[src/rtl/xike_pkg.sv]
// Shared constants, types and bundle packing for the raw combiner / serializer path.
package xike_pkg;

  localparam int unsigned XIKE_N_LANES     = 5;
  localparam int unsigned XIKE_DW          = 16;
  localparam int unsigned XIKE_CW          = 12;
  localparam int unsigned XIKE_CH_PER_LANE = 32;
  localparam int unsigned XIKE_CH_LSB      = 17;
  localparam int unsigned XIKE_CH_MSB      = 28;
  localparam int unsigned XIKE_WORD_W      = 32;
  localparam int unsigned XIKE_IDX_W       = 3;

  typedef logic [XIKE_CW-1:0] ch_t;
  typedef logic [XIKE_DW-1:0] smp_t;

  localparam ch_t XIKE_LAST_CH = ch_t'(XIKE_N_LANES * XIKE_CH_PER_LANE - 1);

  // SPI bundle word: ch tag in [28:17], sample in [15:0]
  typedef struct packed {
    logic [2:0] rsvd;
    ch_t        ch;
    logic       gap;
    smp_t       sample;
  } bundle_t;

  typedef enum logic [0:0] {
    SER_IDLE = 1'b0,
    SER_EMIT = 1'b1
  } ser_state_t;

  function automatic logic [XIKE_WORD_W-1:0] pack_bundle(input ch_t ch, input smp_t sample);
    bundle_t b;
    b.rsvd   = 3'b000;
    b.ch     = ch;
    b.gap    = 1'b0;
    b.sample = sample;
    return b;
  endfunction

endpackage

[src/rtl/raw_ch_checker.sv]
// Channel-tag alignment and continuity checker for accepted combined beats.
module raw_ch_checker
  import xike_pkg::*;
(
  input  logic                          bus_clk,
  input  logic                          reset,
  input  logic                          accept,
  input  logic [XIKE_N_LANES*XIKE_CW-1:0] ch,
  output logic                          ch_err,
  output logic                          ch_err_flag
);

  ch_t  exp_ch;
  logic exp_vld;
  logic align_bad;
  logic cont_bad;

  // Full 12-bit comparisons; lane k must carry ch_0 + 32*k
  always_comb begin
    align_bad = 1'b0;
    for (int unsigned k = 1; k < XIKE_N_LANES; k++) begin
      if (ch[k*XIKE_CW +: XIKE_CW] != ch_t'(ch[XIKE_CW-1:0] + ch_t'(k * XIKE_CH_PER_LANE)))
        align_bad = 1'b1;
    end
    cont_bad = exp_vld && (ch[XIKE_CW-1:0] != exp_ch);
  end

  always_ff @(posedge bus_clk or posedge reset) begin
    if (reset) begin
      exp_ch      <= '0;
      exp_vld     <= 1'b0;
      ch_err      <= 1'b0;
      ch_err_flag <= 1'b0;
    end else begin
      ch_err <= accept && (align_bad || cont_bad);
      if (accept && (align_bad || cont_bad))
        ch_err_flag <= 1'b1;
      // Resync to whatever arrived so one glitch reports once
      if (accept) begin
        exp_ch  <= ch_t'(ch[XIKE_CW-1:0] + ch_t'(1)) & ch_t'(XIKE_CH_PER_LANE - 1);
        exp_vld <= 1'b1;
      end
    end
  end

endmodule

[src/rtl/raw_comb_serializer.sv]
// Serializes 5-lane combined beats into 32-bit SPI bundle words with frame marking and tag checks.
module raw_comb_serializer
  import xike_pkg::*;
(
  input  logic                            bus_clk,
  input  logic                            reset,
  input  logic                            s_valid,
  output logic                            s_ready,
  input  logic [XIKE_N_LANES*XIKE_DW-1:0] s_data,
  input  logic [XIKE_N_LANES*XIKE_CW-1:0] s_ch,
  output logic                            m_valid,
  input  logic                            m_ready,
  output logic [XIKE_WORD_W-1:0]          m_data,
  output logic                            m_last,
  output logic [31:0]                     frame_cnt,
  output logic                            ch_err,
  output logic                            ch_err_flag
);

  ser_state_t                      state;
  ser_state_t                      state_nxt;
  logic [XIKE_IDX_W-1:0]           idx;
  logic [XIKE_IDX_W-1:0]           nidx;
  logic [XIKE_N_LANES*XIKE_DW-1:0] hold_data;
  logic [XIKE_N_LANES*XIKE_CW-1:0] hold_ch;
  logic                            accept;
  logic                            out_hs;
  logic                            lane_last;
  ch_t                             nxt_ch;
  smp_t                            nxt_smp;

  always_ff @(posedge bus_clk or posedge reset) begin
    if (reset) state <= SER_IDLE;
    else       state <= state_nxt;
  end

  always_comb begin
    state_nxt = state;
    case (state)
      SER_IDLE: if (s_valid) state_nxt = SER_EMIT;
      SER_EMIT: if (m_ready && lane_last && !s_valid) state_nxt = SER_IDLE;
      default:  state_nxt = SER_IDLE;
    endcase
  end

  // New beat may load in the cycle the last lane leaves
  always_comb begin
    m_valid   = 1'b0;
    s_ready   = 1'b0;
    m_valid   = (state == SER_EMIT);
    lane_last = (idx == XIKE_IDX_W'(XIKE_N_LANES - 1));
    out_hs    = m_valid && m_ready;
    s_ready   = !reset && (!m_valid || (lane_last && m_ready));
    accept    = s_valid && s_ready;
  end

  always_comb begin
    nidx    = idx + XIKE_IDX_W'(1);
    nxt_ch  = '0;
    nxt_smp = '0;
    for (int unsigned k = 0; k < XIKE_N_LANES; k++) begin
      if (nidx == XIKE_IDX_W'(k)) begin
        nxt_ch  = hold_ch[k*XIKE_CW +: XIKE_CW];
        nxt_smp = hold_data[k*XIKE_DW +: XIKE_DW];
      end
    end
  end

  always_ff @(posedge bus_clk or posedge reset) begin
    if (reset) begin
      hold_data <= '0;
      hold_ch   <= '0;
      idx       <= '0;
      m_data    <= '0;
      m_last    <= 1'b0;
    end else if (accept) begin
      hold_data <= s_data;
      hold_ch   <= s_ch;
      idx       <= '0;
      m_data    <= pack_bundle(s_ch[XIKE_CW-1:0], s_data[XIKE_DW-1:0]);
      m_last    <= (s_ch[XIKE_CW-1:0] == XIKE_LAST_CH);
    end else if (out_hs) begin
      if (lane_last) begin
        idx    <= '0;
        m_last <= 1'b0;
      end else begin
        idx    <= nidx;
        m_data <= pack_bundle(nxt_ch, nxt_smp);
        m_last <= (nxt_ch == XIKE_LAST_CH);
      end
    end
  end

  always_ff @(posedge bus_clk or posedge reset) begin
    if (reset)                frame_cnt <= '0;
    else if (out_hs && m_last) frame_cnt <= frame_cnt + 32'd1;
  end

  raw_ch_checker u_checker (
    .bus_clk     (bus_clk),
    .reset       (reset),
    .accept      (accept),
    .ch          (s_ch),
    .ch_err      (ch_err),
    .ch_err_flag (ch_err_flag)
  );

endmodule
[config.mk]
export PLATFORM = ihp-sg13g2
export DESIGN_NAME = raw_comb_serializer
export DESIGN_NICKNAME = d
export VERILOG_FILES = /design/src/rtl/xike_pkg.sv /design/src/rtl/raw_ch_checker.sv /design/src/rtl/raw_comb_serializer.sv
export SDC_FILE = /design/constraint.sdc
export NUM_CORES = 1
export LEC_CHECK = 0
export ABC_CLOCK_PERIOD_IN_PS = 5700
export BUFFER_PORTS_ARGS = -buffer_cell sg13g2_buf_1
export CORE_UTILIZATION = 56
export CTS_CLUSTER_DIAMETER = 50
export CTS_CLUSTER_SIZE = 4
export DETAILED_ROUTE_END_ITERATION = 16
export PLACE_DENSITY = 0.89
export SYNTH_ARGS = -nofsm -noshare
export SYNTH_HDL_FRONTEND = slang
export SYNTH_SLANG_ARGS = --single-unit
[constraint.sdc]
create_clock -name bus_clk -period 5.7 [get_ports bus_clk]
set_clock_uncertainty 0.05 [all_clocks]
set_input_delay 1.14 -clock bus_clk [delete_from_list [all_inputs] [get_ports bus_clk]]
set_output_delay 1.14 -clock bus_clk [all_outputs]
set_load 0.01 [all_outputs]
==> summary.txt, run 1 <==
site row count -> 48
Setup crit start kind -> input port
most frequently used flop master after synthesis -> dfrbpq_1
RD Place Congestion -> 0.5779
total negative slack -> 0 ns
final setup vio count -> 0
setup bufs post-CTS -> 0
RSZ-0062 raised after global routing -> no
Reg clk slew, reported paths -> 0.02 ns
max-fanout violation count -> 0
Worst Path Max Fanout -> 8
Synth cell types -> 33
worst path arrival time -> 3.07 ns
Post-CTS Hold Buffers -> 0
tap cells -> 0
Max rail drop VDD -> 0.002726 V
GR Overflow Total -> 0
Final #Nets -> 1462
total power -> 6.423 mW
largest net degree at the start of global routing -> 9
initial core utilization -> 57.58%
initial antenna violation count -> 0
max-slew violation count -> 0
via-per-instance ratio -> 6.878
GRT Resource Usage Total -> 12.33%
Mapped Cells -> 1010
Syn. warnings -> 1
Post-Syn Area -> 19360 µm²
PwrDens -> 269.9 nW/µm²
clock latency on the worst-skew pair -> 0.32 ns
DR iter-0 viols -> 636
post-CTS resize count -> 0
pre-CTS WS -> 2.546 ns
layout cell share with drive strength beyond 1 -> 5.152%
status -> finished, final reports clean
H-Tree Depth -> 3
Synth Register Bits -> 213
Mapped Avg Cell Area -> 19.17 µm²
crit path kind -> input port to flop
Die ar. -> 48810 µm²
CTS tree -> built
Detail Route Antenna Nets -> 0
FMAX -> 340.1 MHz
CTS root buffer -> buf_8
port bufs -> 208
Tmin final -> 2.941 ns
Hold Crit Class -> flop to flop
Worst-Margin Slew -> 0.4865 ns
DP HPWL -> 33940 µm
wire per inst -> 35.20 µm
first-pass GRT wire length -> 69240 µm
max_cap viols -> 0
Detailed Route WL -> 46460 µm
Vias -> 9079
Num CTS Buffers -> 63
hold slack -> 0.2394 ns
DIE HEIGHT -> 220.9 µm
Lkg Pwr -> 821.4 nW
Slew HR -> 80.60%
final period utilization -> 51.59%
Detailed Routing Iterations Pass 1 -> 5
clock buffer depth -> 3
clock sink total -> 213
io pins -> 213
sequential share of the synthesized area -> 53.91%
core area -> 33620 µm²
ant diodes -> 0
Filler cells -> 1358
drt drc -> 0
final worst slack -> 2.759 ns
endpoint class of the critical path -> flop
DIE WIDTH -> 220.9 µm
vias in the first global route -> 9091
WP data required -> 5.83 ns
final hold vios -> 0
Syn-to-layout area delta -> 22.94%
[sequential cells by signal, summed over array words and instances (netlist names), 3 cells and up]
name and count:
m_data 28, hold_ch 60, frame_cnt 32, u_checker.exp_ch 5, hold_data 80, idx 3
[logic make-up after synthesis]
kind of cell	count (synthesis)	share of synthesized area, %
other	1	0.03750
and+or+nand+nor	250	11.88
xor gates and xnor gates	60	4.500
DFF	213	53.91
AOI/OAI and AO/OA	215	11.00
buffers and inverters	128	4.856
muxes	143	13.82
[synth_stat cells, types with 7 or more instances]
cell type / count / area share (%)
mux2_1: 139 / 13
nand4_1: 17 / 0.96
a21oi_1: 54 / 2.5
xor2_1: 23 / 1.7
a21o_1: 9 / 0.59
nor3_1: 17 / 0.80
or3_1: 7 / 0.46
xnor2_1: 37 / 2.8
a22oi_1: 67 / 3.8
and3_1: 9 / 0.59
buf_2: 18 / 0.84
buf_1: 63 / 2.4
inv_1: 43 / 1.2
nor4_1: 9 / 0.51
nand2b_1: 22 / 1.0
nor2_1: 31 / 1.2
o21ai_1: 80 / 3.7
and4_1: 8 / 0.60
and2_1: 11 / 0.52
nand3_1: 28 / 1.3
nand2_1: 60 / 2.2
or2_1: 18 / 0.84
dfrbpq_1: 213 / 54
[report_power, final]
part	switching, mW	total, mW	internal, mW
Sequential	0.233	3.07	2.84
Clock	0.571	2.10	1.53
Combinational	0.641	1.25	0.611
[layout by cell type (no fill, tap or decap), types with 5 or more instances in the layout]
cell type  count
xor2_1        23
nand2b_1      22
buf_16        56
o21ai_1       80
and3_1         9
buf_1        325
nor2b_1        5
dfrbpq_1     213
buf_8          9
mux2_1       139
and2_1        11
a21o_1         9
nor2_1        31
nor4_1         9
a21oi_1       54
or3_1          7
nor3_1        17
xnor2_1       37
a221oi_1       5
nand3_1       28
inv_1         44
or2_1         18
nand4_1       17
nand2_1       60
and4_1         8
a22oi_1       67
[path summary, 6_finish.rpt]
check / start / end / slack (ns) / cells after the start
min in group asynchronous: reset / hold_data[61] / 1.07 / 2
max in group asynchronous: reset / hold_ch[52] / 3.22 / 7
worst max register to register: idx[1] / m_data[2] / 3.33 / 11
worst min register to register: frame_cnt[2] / frame_cnt[2] / 0.24 / 1
worst min-delay path: frame_cnt[2] / frame_cnt[2] / 0.24 / 1
worst max-delay path: m_ready / m_data[2] / 2.76 / 11
[critical path, stage by stage]
cell	delay, ns
buf_1	0.08
nand3_1	0.23
a21oi_1	0.24
buf_1	0.20
buf_1	0.17
buf_1	0.17
buf_1	0.16
buf_1	0.20
buf_1	0.21
nand2_1	0.16
o21ai_1	0.09
[layout make-up]
cell class	count	area, µm²	share of cell area, %
Sequential cell	213	10430	43.85
Clock inverter	2	12.70	0.05337
Timing Repair Buffer	325	2359	9.912
Tie cell	4	29.03	0.1220
Inverter	43	234.1	0.9835
Multi-Input combinational cell	668	7976	33.52
Clock buffer	65	2752	11.57
[stage by stage]
stage / utilization (%) / instances / area [µm²]
floorplan: - / 1013 / 19380
global placement: 62.56 / 1253 / 21030
detailed placement: 62.56 / 1253 / 21030
CTS: 70.79 / 1320 / 23800
global route: 70.79 / 1320 / 23800
finish: 70.79 / 1320 / 23800
[routing by layer]
metal	up-vias	routed length [µm]	global-route usage, %
Metal1	4368	-	-
Metal5	-	21	0
Metal4	2	2589	0.3419
Metal2	4279	24240	32.40
Metal3	430	19620	18.08
Note: power is estimated with default switching activity, not from simulation.
==> inputs of run 2 (changes only) <==
- ABC_CLOCK_PERIOD_IN_PS: 5700 -> 2370
- CORE_UTILIZATION: 56 -> 51
- PLACE_DENSITY: 0.89 -> 0.86
- clock period: 5.7 -> 2.37 ns (I/O delays scaled with it)
==> run 2 against run 1 <==
  * Count of clock-buffer cells in the layout is the same
  * Global-route usage decreased by 1.3 points
  * Flip-flop and latch count unchanged
  * Highest routed layer unchanged
  * Largest power group unchanged
  * Sequential share of layout area decreased by 0.34 points
==> summary.txt, run 2 (synthesis gave the netlist of run 1 again) <==
status -> finished, final reports clean
initial core utilization -> 51.65% (-5.9 points)
GR Overflow Total -> 0 (unchanged)
biggest regs -> hold_data: 80 flops, hold_ch: 60 flops, frame_cnt: 32 flops
CTS root buffer -> buf_8
wire per inst -> 33.67 µm (-4.3%)
port bufs -> 208 (unchanged)
Syn-to-layout area delta -> 23.89%
WP data required -> 2.50 ns (-3.33 ns)
most frequent CP cell -> buf_1
ant diodes -> 0 (unchanged)
Setup crit start kind -> flop
slowest stage delay, CP -> 0.29 ns (+0.05 ns)
setup bufs post-CTS -> 0 (unchanged)
Cell Area, Placed -> 21210 µm² (+0.86%)
worst hold start -> frame_cnt[31]
WL Metal2 -> 23220 µm (-4.2%)
Most flops, register -> hold_data
RD Place Congestion -> 0.5710 (-1.2%)
clock latency on the worst-skew pair -> 0.33 ns (about the same)
Hold Crit Depth -> 1 (unchanged)
Vias -> 8904 (-1.9%)
delay-heaviest family, CP -> simple AND/OR/NAND/NOR gates
post-route cell area -> 23980 µm² (+0.78%)
clock buffer depth -> 3 (unchanged)
Tmin final -> 1.999 ns
CTS tree -> built
Detail Route Antenna Nets -> 0 (unchanged)
final setup vio count -> 0 (unchanged)
Hold Crit Class -> flop to flop
WHS Endpoint -> frame_cnt[31]
Post-CTS Hold Buffers -> 0 (unchanged)
FMAX -> 500.2 MHz
total negative slack -> 0 ns (unchanged)
Largest register FFs -> 80 (unchanged)
worst path arrival time -> 2.13 ns (-0.94 ns)
endpoint class of the critical path -> flop
commonest non-fill, non-tap cell in the layout -> buf_1
DR iter-0 viols -> 701 (+10%)
Num CTS Buffers -> 63 (unchanged)
DIE WIDTH -> 229.8 µm (+4.0%)
critical-path cell list -> nor2_1 -> nand3_1 -> a21oi_1 -> buf_8 -> buf_2 -> buf_1 -> buf_1 -> nand2_1 -> o21ai_1
Reg clk slew, reported paths -> 0.02 ns (about the same)
core area -> 37480 µm² (+11%)
Worst-Margin Slew -> 0.5084 ns (+0.02195 ns)
DP HPWL -> 35070 µm (+3.3%)
clock sink total -> 213 (unchanged)
H-Tree Depth -> 3 (unchanged)
vias in the first global route -> 9010 (-0.89%)
first-pass GRT wire length -> 67360 µm (-2.7%)
Die ar. -> 52820 µm² (+8.2%)
GRT Resource Usage Total -> 11.05% (-1.3 points)
reg2reg setup slack -> 0.37 ns (-2.96 ns)
RR Endpoint -> hold_data[8]
Detailed Route WL -> 45060 µm (-3.0%)
worst path buffer plus inverter count -> 4 (-3)
final period utilization -> 84.35%
via-per-instance ratio -> 6.655 (-3.2%)
FF-to-FF Start -> idx[0]
R2R cell count -> 9 (-2)
final hold vios -> 0 (unchanged)
Final #Nets -> 1479 (+1.2%)
post-CTS resize count -> 0 (unchanged)
io pins -> 213 (unchanged)
most frequent cells in the layout -> buf_1, dfrbpq_1, mux2_1
max_cap viols -> 0 (unchanged)
PwrDens -> 643.1 nW/µm² (+140%)
largest net degree at the start of global routing -> 9 (unchanged)
Lkg Pwr -> 1046 nW (+27%)
crit path kind -> flop to flop
RSZ-0062 raised after global routing -> no
Slew HR -> 79.72% (-0.88 points)
drt drc -> 0 (unchanged)
Metal3 wire len -> 19870 µm (+1.3%)
max-fanout violation count -> 0 (unchanged)
WL Metal4 -> 1941 µm (-25%)
Max rail drop VDD -> 0.01035 V (+280%)
Detailed Routing Iterations Pass 1 -> 5 (unchanged)
initial antenna violation count -> 0 (unchanged)
tap cells -> 0 (unchanged)
Worst Path Max Fanout -> 8 (unchanged)
DIE HEIGHT -> 229.8 µm (+4.0%)
layout cell share with drive strength beyond 1 -> 5.830% (+0.68 points)
max-slew violation count -> 0 (unchanged)
Slowest cell on crit path -> dfrbpq_1
site row count -> 51 (+6.3%)
run 2: cell count changes in the layout (fill, tap and decap cells not counted), sizes merged:
cell,previous run,this run
buf,390,407
inv,45,46
run 2: final cells by class:
cell class	instances	area, µm²
Fill cell	1693	13490
Sequential cell	213	10430
Multi-Input combinational cell	668	7976
Clock buffer	65	2752
Timing Repair Buffer	342	2535
Inverter	43	239.5
Tie cell	4	29.03
Clock inverter	3	16.33
run 2: report_power, final:
part / internal [mW] / switching, mW / total (mW)
registers: 6.82 / 0.537 / 7.36
clock network: 3.68 / 1.38 / 5.06
logic: 1.48 / 1.53 / 3.01
run 2: worst max-delay path by stage:
stage | startpoint | to | slack (ns) | cells after the start
finish | idx[0] | hold_data[8] | 0.37 | 9
global route | idx[0] | hold_data[9] | 0.17 | 9
CTS | idx[0] | hold_data[8] | 0.38 | 9
detailed placement | s_ch[6] | u_checker.ch_err | 0.36 | 8
global placement | idx[0] | m_data[22] | 0.37 | 9
floorplan | m_ready | frame_cnt[21] | 0.55 | 9
run 2: worst register-to-register path, stage delays in order, from the launching register on:
cell,delay (ns)
dfrbpq_1,0.29
nor2_1,0.28
nand3_1,0.24
a21oi_1,0.21
buf_8,0.14
buf_2,0.14
buf_1,0.15
buf_1,0.18
nand2_1,0.12
o21ai_1,0.06
run 2: layer usage:
metal   GRT usage, %  part of all wire (%)
Metal2         27.83                    52
Metal4        0.5050                   4.3
Metal3         16.99                    44
Metal5             0                 0.038
run 2: through the flow:
| step | setup WS [ns] | hold slack [ns] | std cells | util, % | power (mW) |
|---|---|---|---|---|---|
| 3_3_place_gp | 0.3678 | 0.2200 | 1270 | 56.61 | 10.17 |
| 6_report | 0.3710 | 0.2315 | 1338 | 63.99 | 15.42 |
| 5_1_grt | 0.1747 | 0.2328 | 1338 | 63.99 | 15.95 |
| 3_5_place_dp | 0.3592 | 0.2223 | 1270 | 56.61 | 10.31 |
| 4_1_cts | 0.3845 | 0.2282 | 1338 | 63.99 | 15.42 |
| 2_1_floorplan | 0.5502 | 0.2104 | 1013 | - | 9.318 |
==> inputs of run 3 (changes only) <==
- ABC_CLOCK_PERIOD_IN_PS: 2370 -> 1800
- clock period: 2.37 -> 1.8 ns (I/O delays scaled with it)
==> run 3 against run 2 <==
  * Design area increased by 1.5%
  * Via count increased by 2.1%
  * Highest routed layer unchanged
  * Global-route usage increased by 0.24 points
  * Non-clock buffer count increased by 40
  * Clock power increased by 31%
  * Die area unchanged
  * Power increased by 32%
  * Critical path depth unchanged
  * Worst setup slack got worse by 0.22 ns
  * Sequential share of layout area decreased by 0.65 points
  * Maximum frequency increased by 21%
  * Core utilization increased by 0.99 points
==> summary.txt, run 3 (synthesis gave the netlist of run 1 again) <==
status -> finished, final reports clean
Syn-to-layout area delta -> 25.80%
CTS root buffer -> buf_8
Lkg Pwr -> 1028 nW (-1.7%)
Most flops, register -> hold_data
Largest register FFs -> 80 (unchanged)
Worst-Margin Slew -> 0.4162 ns (-0.09225 ns)
final period utilization -> 91.50% (+7.2 points)
crit path kind -> flop to flop
FMAX -> 607.1 MHz (+21%)
final hold vios -> 0 (unchanged)
Vias -> 9088 (+2.1%)
DIE WIDTH -> 229.8 µm (unchanged)
Cell Area, Placed -> 21590 µm² (+1.8%)
initial core utilization -> 51.65% (unchanged)
clock sink total -> 213 (unchanged)
DP HPWL -> 35010 µm (-0.18%)
largest net degree at the start of global routing -> 9 (unchanged)
core area -> 37480 µm² (unchanged)
H-Tree Depth -> 3 (unchanged)
Setup crit start kind -> flop
Num CTS Buffers -> 63 (unchanged)
PwrDens -> 838.0 nW/µm² (+30%)
drt drc -> 0 (unchanged)
GR Overflow Total -> 0 (unchanged)
post-route cell area -> 24350 µm² (+1.5%)
layout cell share with drive strength beyond 1 -> 7.480% (+1.7 points)
max-fanout violation count -> 0 (unchanged)
initial antenna violation count -> 0 (unchanged)
RSZ-0062 raised after global routing -> no
clock latency on the worst-skew pair -> 0.32 ns (about the same)
Reg clk slew, reported paths -> 0.02 ns (about the same)
tap cells -> 0 (unchanged)
ant diodes -> 0 (unchanged)
worst path arrival time -> 1.78 ns (-0.35 ns)
RD Place Congestion -> 0.5595 (-2.0%)
Final #Nets -> 1519 (+2.7%)
Worst Path Max Fanout -> 8 (unchanged)
clock buffer depth -> 3 (unchanged)
total power -> 20.41 mW (+32%)
setup bufs post-CTS -> 0 (unchanged)
final setup vio count -> 0 (unchanged)
reg2reg setup slack -> 0.15 ns (-0.22 ns)
first-pass GRT wire length -> 68460 µm (+1.6%)
Slew HR -> 83.40% (+3.7 points)
biggest regs -> hold_data: 80 flops, hold_ch: 60 flops, frame_cnt: 32 flops
WP data required -> 1.94 ns (-0.56 ns)
Detail Route Antenna Nets -> 0 (unchanged)
Hold Crit Class -> input port to flop
Filler cells -> 1679 (-0.83%)
commonest non-fill, non-tap cell in the layout -> buf_1
port bufs -> 208 (unchanged)
Post-CTS Hold Buffers -> 0 (unchanged)
max-slew violation count -> 0 (unchanged)
Detailed Route WL -> 45530 µm (+1.1%)
site row count -> 51 (unchanged)
max_cap viols -> 0 (unchanged)
Max rail drop VDD -> 0.03339 V (+220%)
vias in the first global route -> 9297 (+3.2%)
most frequent cells in the layout -> buf_1, dfrbpq_1, mux2_1
io pins -> 213 (unchanged)
Tmin final -> 1.647 ns (-0.3520 ns)
total negative slack -> 0 ns (unchanged)
endpoint class of the critical path -> flop
via-per-instance ratio -> 6.600 (-0.82%)
DR iter-0 viols -> 721 (+2.9%)
Detailed Routing Iterations Pass 1 -> 5 (unchanged)
DIE HEIGHT -> 229.8 µm (unchanged)
CTS tree -> built
Die ar. -> 52820 µm² (unchanged)
wire per inst -> 33.07 µm (-1.8%)
GRT Resource Usage Total -> 11.29% (+0.24 points)
-- run 3: final cells by class --
class / count / area [µm²] / area share (%)
Multi-Input combinational cell: 668 / 7976 / 32.75
Clock buffer: 65 / 2752 / 11.30
Clock inverter: 2 / 12.70 / 0.05215
Sequential cell: 213 / 10440 / 42.85
Timing Repair Buffer: 382 / 2907 / 11.94
Inverter: 43 / 239.5 / 0.9835
Tie cell: 4 / 29.03 / 0.1192
-- run 3: per-stage QoR --
stage | worst slack (ns) | cells | util, % | hold slack (ns)
after global placement | 0.002000 | 1310 | 57.60 | 0.2190
after floorplan | 0.09424 | 1013 | - | 0.2104
after detailed placement | -0.05473 | 1310 | 57.60 | 0.2211
final | 0.1529 | 1377 | 64.98 | 0.1652
after global routing | 0.04025 | 1377 | 64.98 | 0.1323
after CTS | 0.1030 | 1377 | 64.98 | 0.1463
-- run 3: repair_timing --
action / in CTS / in global routing
setup endpoints to repair: 0 / 2
endpoints found under the hold margin: 0 / 0
gates resized for setup: 0 / 1
-- run 3: where the power goes --
group          switching (mW)  internal [mW]  total, mW
Combinational            2.03           2.03       4.07
Clock                    1.80           4.84       6.64
Sequential              0.712           8.99       9.70
Total                    4.55           15.9       20.4
-- run 3: path summary, 6_finish.rpt --
check / to / depth (start not counted) / start
setup / recovery: m_data[7] / 9 / idx[1]
hold / removal: hold_data[13] / 3 / s_data[13]
setup reg to reg: m_data[7] / 9 / idx[1]
hold reg to reg: frame_cnt[31] / 1 / frame_cnt[31]
max in group asynchronous: frame_cnt[10] / 5 / reset
min in group asynchronous: hold_data[76] / 3 / reset
-- run 3: critical path, cell delays in order, from the launching register on --
cell and delay [ns]:
dfrbpq_2 0.24, buf_2 0.16, and2_1 0.17, buf_1 0.18
buf_1 0.18, a22oi_1 0.10, or2_1 0.15, a21oi_1 0.11
a21oi_1 0.07, o21ai_1 0.11
-- run 3: layer usage --
| layer | global-route usage (%) | share of wire [%] | up-vias | wire length [µm] |
|---|---|---|---|---|
| Metal4 | 0.1821 | 4.9 | 2 | 2242 |
| Metal1 | - | - | 4493 | - |
| Metal5 | 0 | 0.0088 | - | 4 |
| Metal3 | 17.22 | 44 | 349 | 19840 |
| Metal2 | 28.93 | 51 | 4244 | 23450 |
